[config.mk]
export PLATFORM = asap7
export DESIGN_NAME = mmu_trace_buf
export DESIGN_NICKNAME = d
export VERILOG_FILES = /design/src/rtl/mmu_trace_buf.sv
export SDC_FILE = /design/constraint.sdc
export NUM_CORES = 2
export LEC_CHECK = 0
export BUFFER_PORTS_ARGS = -buffer_cell BUFx2_ASAP7_75t_R
export CAP_MARGIN = 20
export CORE_ASPECT_RATIO = 1.5
export CORE_MARGIN = 1.2
export CORE_UTILIZATION = 60
export CORNER = WC
export DETAILED_ROUTE_END_ITERATION = 10
export MAX_ROUTING_LAYER = M5
export PLACE_DENSITY = 0.78
export SLEW_MARGIN = 20
export SYNTH_ARGS = -nofsm -noshare
export SYNTH_HDL_FRONTEND = slang
export SYNTH_SLANG_ARGS = --single-unit
[constraint.sdc]
# times in ps, capacitances in fF
create_clock -name clk -period 1240 [get_ports clk]
set_input_delay 248 -clock clk [delete_from_list [all_inputs] [get_ports clk]]
set_output_delay 248 -clock clk [all_outputs]
set_load 2 [all_outputs]
[src/rtl/mmu_trace_buf.sv]
// Passive MMU page-walk trace recorder: captures walk-state transitions whose PC falls
// inside a programmable window into a circular buffer drained over valid/ready.
module mmu_trace_buf #(
  parameter int DEPTH = 16,
  parameter int XLEN  = 64,
  parameter int ST_W  = 4,
  parameter int CNT_W = 32
) (
  input  logic                       clk,
  input  logic                       rst_n,
  input  logic [XLEN-1:0]            pc,
  input  logic [ST_W-1:0]            state,
  input  logic [ST_W-1:0]            next_state,
  input  logic [XLEN-1:0]            addr,
  input  logic [XLEN-1:0]            pte,
  input  logic                       invalid,
  input  logic                       tlb_hit,
  input  logic                       cfg_en,
  input  logic                       cfg_wrap,
  input  logic [XLEN-1:0]            cfg_pc_lo,
  input  logic [XLEN-1:0]            cfg_pc_hi,
  input  logic                       clr,
  input  logic                       rd_ready,
  output logic                       rd_valid,
  output logic [XLEN-1:0]            rd_pc,
  output logic [XLEN-1:0]            rd_addr,
  output logic [XLEN-1:0]            rd_pte,
  output logic [ST_W-1:0]            rd_state,
  output logic [ST_W-1:0]            rd_next,
  output logic [1:0]                 rd_flags,
  output logic [$clog2(DEPTH):0]     level,
  output logic                       full,
  output logic [CNT_W-1:0]           hit_cnt,
  output logic [CNT_W-1:0]           fault_cnt,
  output logic [CNT_W-1:0]           drop_cnt
);

  localparam int AW = $clog2(DEPTH);
  localparam int LW = AW + 1;

  logic [XLEN-1:0] pc_mem   [DEPTH];
  logic [XLEN-1:0] addr_mem [DEPTH];
  logic [XLEN-1:0] pte_mem  [DEPTH];
  logic [ST_W-1:0] st_mem   [DEPTH];
  logic [ST_W-1:0] nx_mem   [DEPTH];
  logic [1:0]      flg_mem  [DEPTH];

  logic [AW-1:0] wr, rd;
  logic [LW-1:0] level_q;
  logic          ev, pop, push, drop, adv_rd;

  function automatic logic [CNT_W-1:0] sat_inc(input logic [CNT_W-1:0] c, input logic inc);
    return (inc && (c != '1)) ? c + CNT_W'(1) : c;
  endfunction

  assign level    = level_q;
  assign full     = (level_q == LW'(DEPTH));
  assign rd_valid = (level_q != '0);

  always_comb begin
    ev     = cfg_en && (pc >= cfg_pc_lo) && (pc <= cfg_pc_hi) && (state != next_state);
    pop    = rd_valid && rd_ready;
    // When full without a pop, wrap mode still writes by retiring the oldest entry.
    push   = ev && (!full || pop || cfg_wrap);
    drop   = ev && full && !pop;
    adv_rd = pop || (drop && cfg_wrap);
  end

  // Control state: pointers, occupancy and statistics
  always_ff @(posedge clk or negedge rst_n) begin
    if (!rst_n) begin
      wr        <= '0;
      rd        <= '0;
      level_q   <= '0;
      hit_cnt   <= '0;
      fault_cnt <= '0;
      drop_cnt  <= '0;
    end else if (clr) begin
      wr        <= '0;
      rd        <= '0;
      level_q   <= '0;
      hit_cnt   <= '0;
      fault_cnt <= '0;
      drop_cnt  <= '0;
    end else begin
      if (push)   wr <= wr + AW'(1);
      if (adv_rd) rd <= rd + AW'(1);
      if (push && !adv_rd)      level_q <= level_q + LW'(1);
      else if (adv_rd && !push) level_q <= level_q - LW'(1);
      hit_cnt   <= sat_inc(hit_cnt,   ev && tlb_hit);
      fault_cnt <= sat_inc(fault_cnt, ev && invalid);
      drop_cnt  <= sat_inc(drop_cnt,  drop);
    end
  end

  // Entry storage is data only and is never reset
  always_ff @(posedge clk) begin
    if (push && !clr) begin
      pc_mem[wr]   <= pc;
      addr_mem[wr] <= addr;
      pte_mem[wr]  <= pte;
      st_mem[wr]   <= state;
      nx_mem[wr]   <= next_state;
      flg_mem[wr]  <= {invalid, tlb_hit};
    end
  end

  assign rd_pc    = pc_mem[rd];
  assign rd_addr  = addr_mem[rd];
  assign rd_pte   = pte_mem[rd];
  assign rd_state = st_mem[rd];
  assign rd_next  = nx_mem[rd];
  assign rd_flags = flg_mem[rd];

endmodule

==> impl_metrics.json <==
{
  "synthSimpleGateAreaFrac_pct": 21.8,
  "diodes": 0,
  "setup-violations-final": 0,
  "cp.required_ps": 992,
  "clock_skew_ps": 17.6,
  "grt_overflow": 0,
  "hpwl_um": 34500,
  "area_delta_synth_final_pct": 4.61,
  "worst_slew_pin_slew_ps": 303,
  "power_mw": 7.30,
  "drive_above_1_share_pct": 33.4,
  "viasPerCell": 8.35,
  "nNetsFinal": 18800,
  "numClockSinks": 3341,
  "drt_first_pass_iters": 4,
  "r2r-end": "drop_cnt[30]",
  "synth_ff_type": "DFFHQNx1",
  "die-area_mm2": 0.00421,
  "ioPinCount": 641,
  "worstHoldEndpoint": "hit_cnt[29]",
  "slew_viol_final": 0,
  "rr_startpoint": "drop_cnt[0]",
  "final_area_mm2": 0.00245,
  "seq_area_frac_synth_pct": 42.1,
  "synth-xor-area-share_pct": 0.845,
  "final_hold_viol_count": 0,
  "synth_largest_area_cell": "DFFHQNx1",
  "place_congestion": 0.623,
  "synth_cells": 18600,
  "syn_area_mm2": 0.00234,
  "cts.htree.levels": 4,
  "wl_per_cell_um": 2.80,
  "grt_pass1_wl_um": 80700,
  "cts_resized": 0,
  "drc": 0,
  "crit_arrival_ps": 932,
  "cts_buffers": 175,
  "critPathLaunchType": "flop",
  "worst-path-max-fanout": 46,
  "fmax_mhz": 847,
  "r2r_cells": 11,
  "hold_depth": 1,
  "vdd_ir_drop_max_v": 0.00159,
  "wirelength_um": 54400,
  "grt_use_total_pct": 19.4,
  "r2r_setup_slack_ps": 273,
  "final_util_pct": 63.1,
  "placed_area_mm2": 0.00234,
  "synth_fa_ha_area_share_pct": 0.147,
  "yosysWarnings": 1,
  "drt_iter0_drc": 3312,
  "rsz0062_at_grt": "false",
  "clk_pin_slew_ps": 23,
  "power.switching_mw": 2.01,
  "rows": 282,
  "ys_ff_latch": 3341,
  "synth_comb_area_leader": "compound AO/OA/AOI/OAI gates",
  "holdCritPathClass": "reg2reg",
  "p_sw_share_pct": 27.5,
  "clkLatencyLatePin_ps": 179,
  "die_w_um": 53.4,
  "comb_power_share_pct": 30.3,
  "status": "finished clean",
  "clock_path_buffers": 4,
  "fin_setup_tns_ps": 0,
  "end_kind": "output port",
  "p_per_area_mw_per_mm2": 2980,
  "grt_max_degree": 106,
  "path_class": "reg2out",
  "cts_root_buf": "BUFx16f",
  "synth_compound_area_share_pct": 26.6,
  "postCtsHoldBufs": 0,
  "period_needed_ps": 1180,
  "min_period_over_period_pct": 95.2,
  "fin_hold_ws_ps": 85.3,
  "seq_power_share_pct": 39.8,
  "initial_utilization_pct": 60.3,
  "cts_tree": "done",
  "die_height_um": 78.8,
  "synth_top_area_share_pct": 40.3,
  "yosys-top-cells-area": "DFFHQNx1 (40%), NAND2x1 (14%), OA21x2 (12%)",
  "synth.distinct_cells": 46,
  "min_from": "hit_cnt[29]",
  "async_reset_ff_share_pct": 3.26,
  "power.internal_mw": 5.26,
  "ant_nets": 0,
  "p_leak_nw": 33000,
  "p_clk_share_pct": 29.9,
  "core_mm2": 0.00387,
  "io_buffers": 640,
  "drv_cap": 0,
  "cts_setup_buffers": 0,
  "relSlewSlack_pct": 5.35,
  "synth_area_per_cell_um2": 0.125,
  "num_vias": 162000,
  "grt_pass1_vias": 143000
}
==> cell usage in the layout, fill, tap and decap left out, drive strengths merged, types with 419 or more instances in the layout <==
cell / count
DFFHQN: 3232
AO21: 1736
NAND2: 3657
OA21: 2721
AND2: 419
BUF: 1516
INV: 1609
OA211: 1295
OR3: 433
NOR2: 675
==> power by group through the flow <==
stage / Clock, mW / Sequential [mW] / Combinational (mW)
final: 2.18 / 2.91 / 2.21
after global routing: 2.25 / 2.91 / 2.31
after CTS: 2.18 / 2.91 / 2.20
after detailed placement: 0 / 2.99 / 2.19
after global placement: 0 / 2.99 / 2.18
after floorplan: 0 / 2.98 / 1.83
==> layer usage <==
| metal | global-route usage, % | routed length (um) | vias to the layer above |
|---|---|---|---|
| M5 | 2.15 | 1220 | 0 |
| M1 | - | - | 61000 |
| M7 | - | 0 | - |
| M3 | 32.6 | 27900 | 9652 |
| M2 | 34.6 | 19200 | 90600 |
| M4 | 2.67 | 6160 | 799 |
| M6 | - | 0 | 0 |
==> sequential cells by signal, summed over array words and instances, names as in the netlist, 5 cells and up <==
signal     flops
drop_cnt      32
nx_mem        64
flg_mem       32
level          5
addr_mem    1024
st_mem        64
pte_mem     1024
hit_cnt       32
pc_mem      1024
fault_cnt     32
==> cell families after synthesis <==
group           count (synthesis)
simple gates                 5761
other cells                     1
flops                        3341
buf+inv                      3321
compound gates               6076
fa+ha+maj                      25
xor+xnor                      123
==> stage by stage <==
| step | worst slack, ps | cells |
|---|---|---|
| after global routing | 14.5 | 19400 |
| after detailed placement | 36.7 | 19100 |
| after CTS | 58.6 | 19400 |
| after floorplan | 163 | 18800 |
| final | 60.0 | 19400 |
| after global placement | 37.4 | 19100 |
==> worst max-delay path by stage <==
| stage | start | end | slack, ps | depth (start not counted) |
|---|---|---|---|---|
| 3_3_place_gp | pc[62] | pte_mem[13][33] | 37 | 15 |
| 6_report | rd[0] | rd_flags[0] | 60 | 10 |
| 5_1_grt | rd[0] | rd_flags[0] | 15 | 10 |
| 4_1_cts | rd[0] | rd_addr[52] | 59 | 9 |
| 2_1_floorplan | pc[26] | level[3] | 163 | 17 |
| 3_5_place_dp | pc[62] | pc_mem[13][34] | 37 | 15 |
==> final cells by class <==
class	count	area, um^2
Clock buffer	274	91.4
Clock inverter	37	4.67
Fill cell	20000	1430
Inverter	1577	69.2
Multi-Input combinational cell	12000	1150
Sequential cell	3341	984
Tap cell	848	24.7
Tie cell	109	4.77
Timing Repair Buffer	1242	112
==> Yosys cell counts (3+ instances only) <==
library cell  number
INVx1           1575
OA22x2            12
OR5x1              7
XNOR2x2           87
NOR2x1           675
OAI21x1          120
OR3x1            432
XOR2x2            34
OR2x2             23
BUFx3            210
AND4x1           243
OA211x2         1295
AOI211x1          16
BUFx2           1532
AOI22x1           13
AO21x1          1736
NOR3x1             8
AOI21x1          121
DFFASRHQNx1      109
AO31x2             3
NAND3x1            3
OA21x2          2721
DFFHQNx1        3232
AND2x2           418
AND5x1            11
OR4x1             25
MAJx2             23
NAND2x1         3656
AO221x1           13
AO22x1            14
OAI22x1            6
AND3x1           256
==> critical path, cell delays in order (launching register included) <==
cell and delay [ps]:
DFFASRHQNx1 149, BUFx2 120, BUFx6f 77, BUFx24 59
BUFx16f 49, NAND2x1 18, OA211x2 56, OR3x1 46
AND3x1 29, AO21x1 58, BUFx2 50
(Power assumes the default switching activity.)
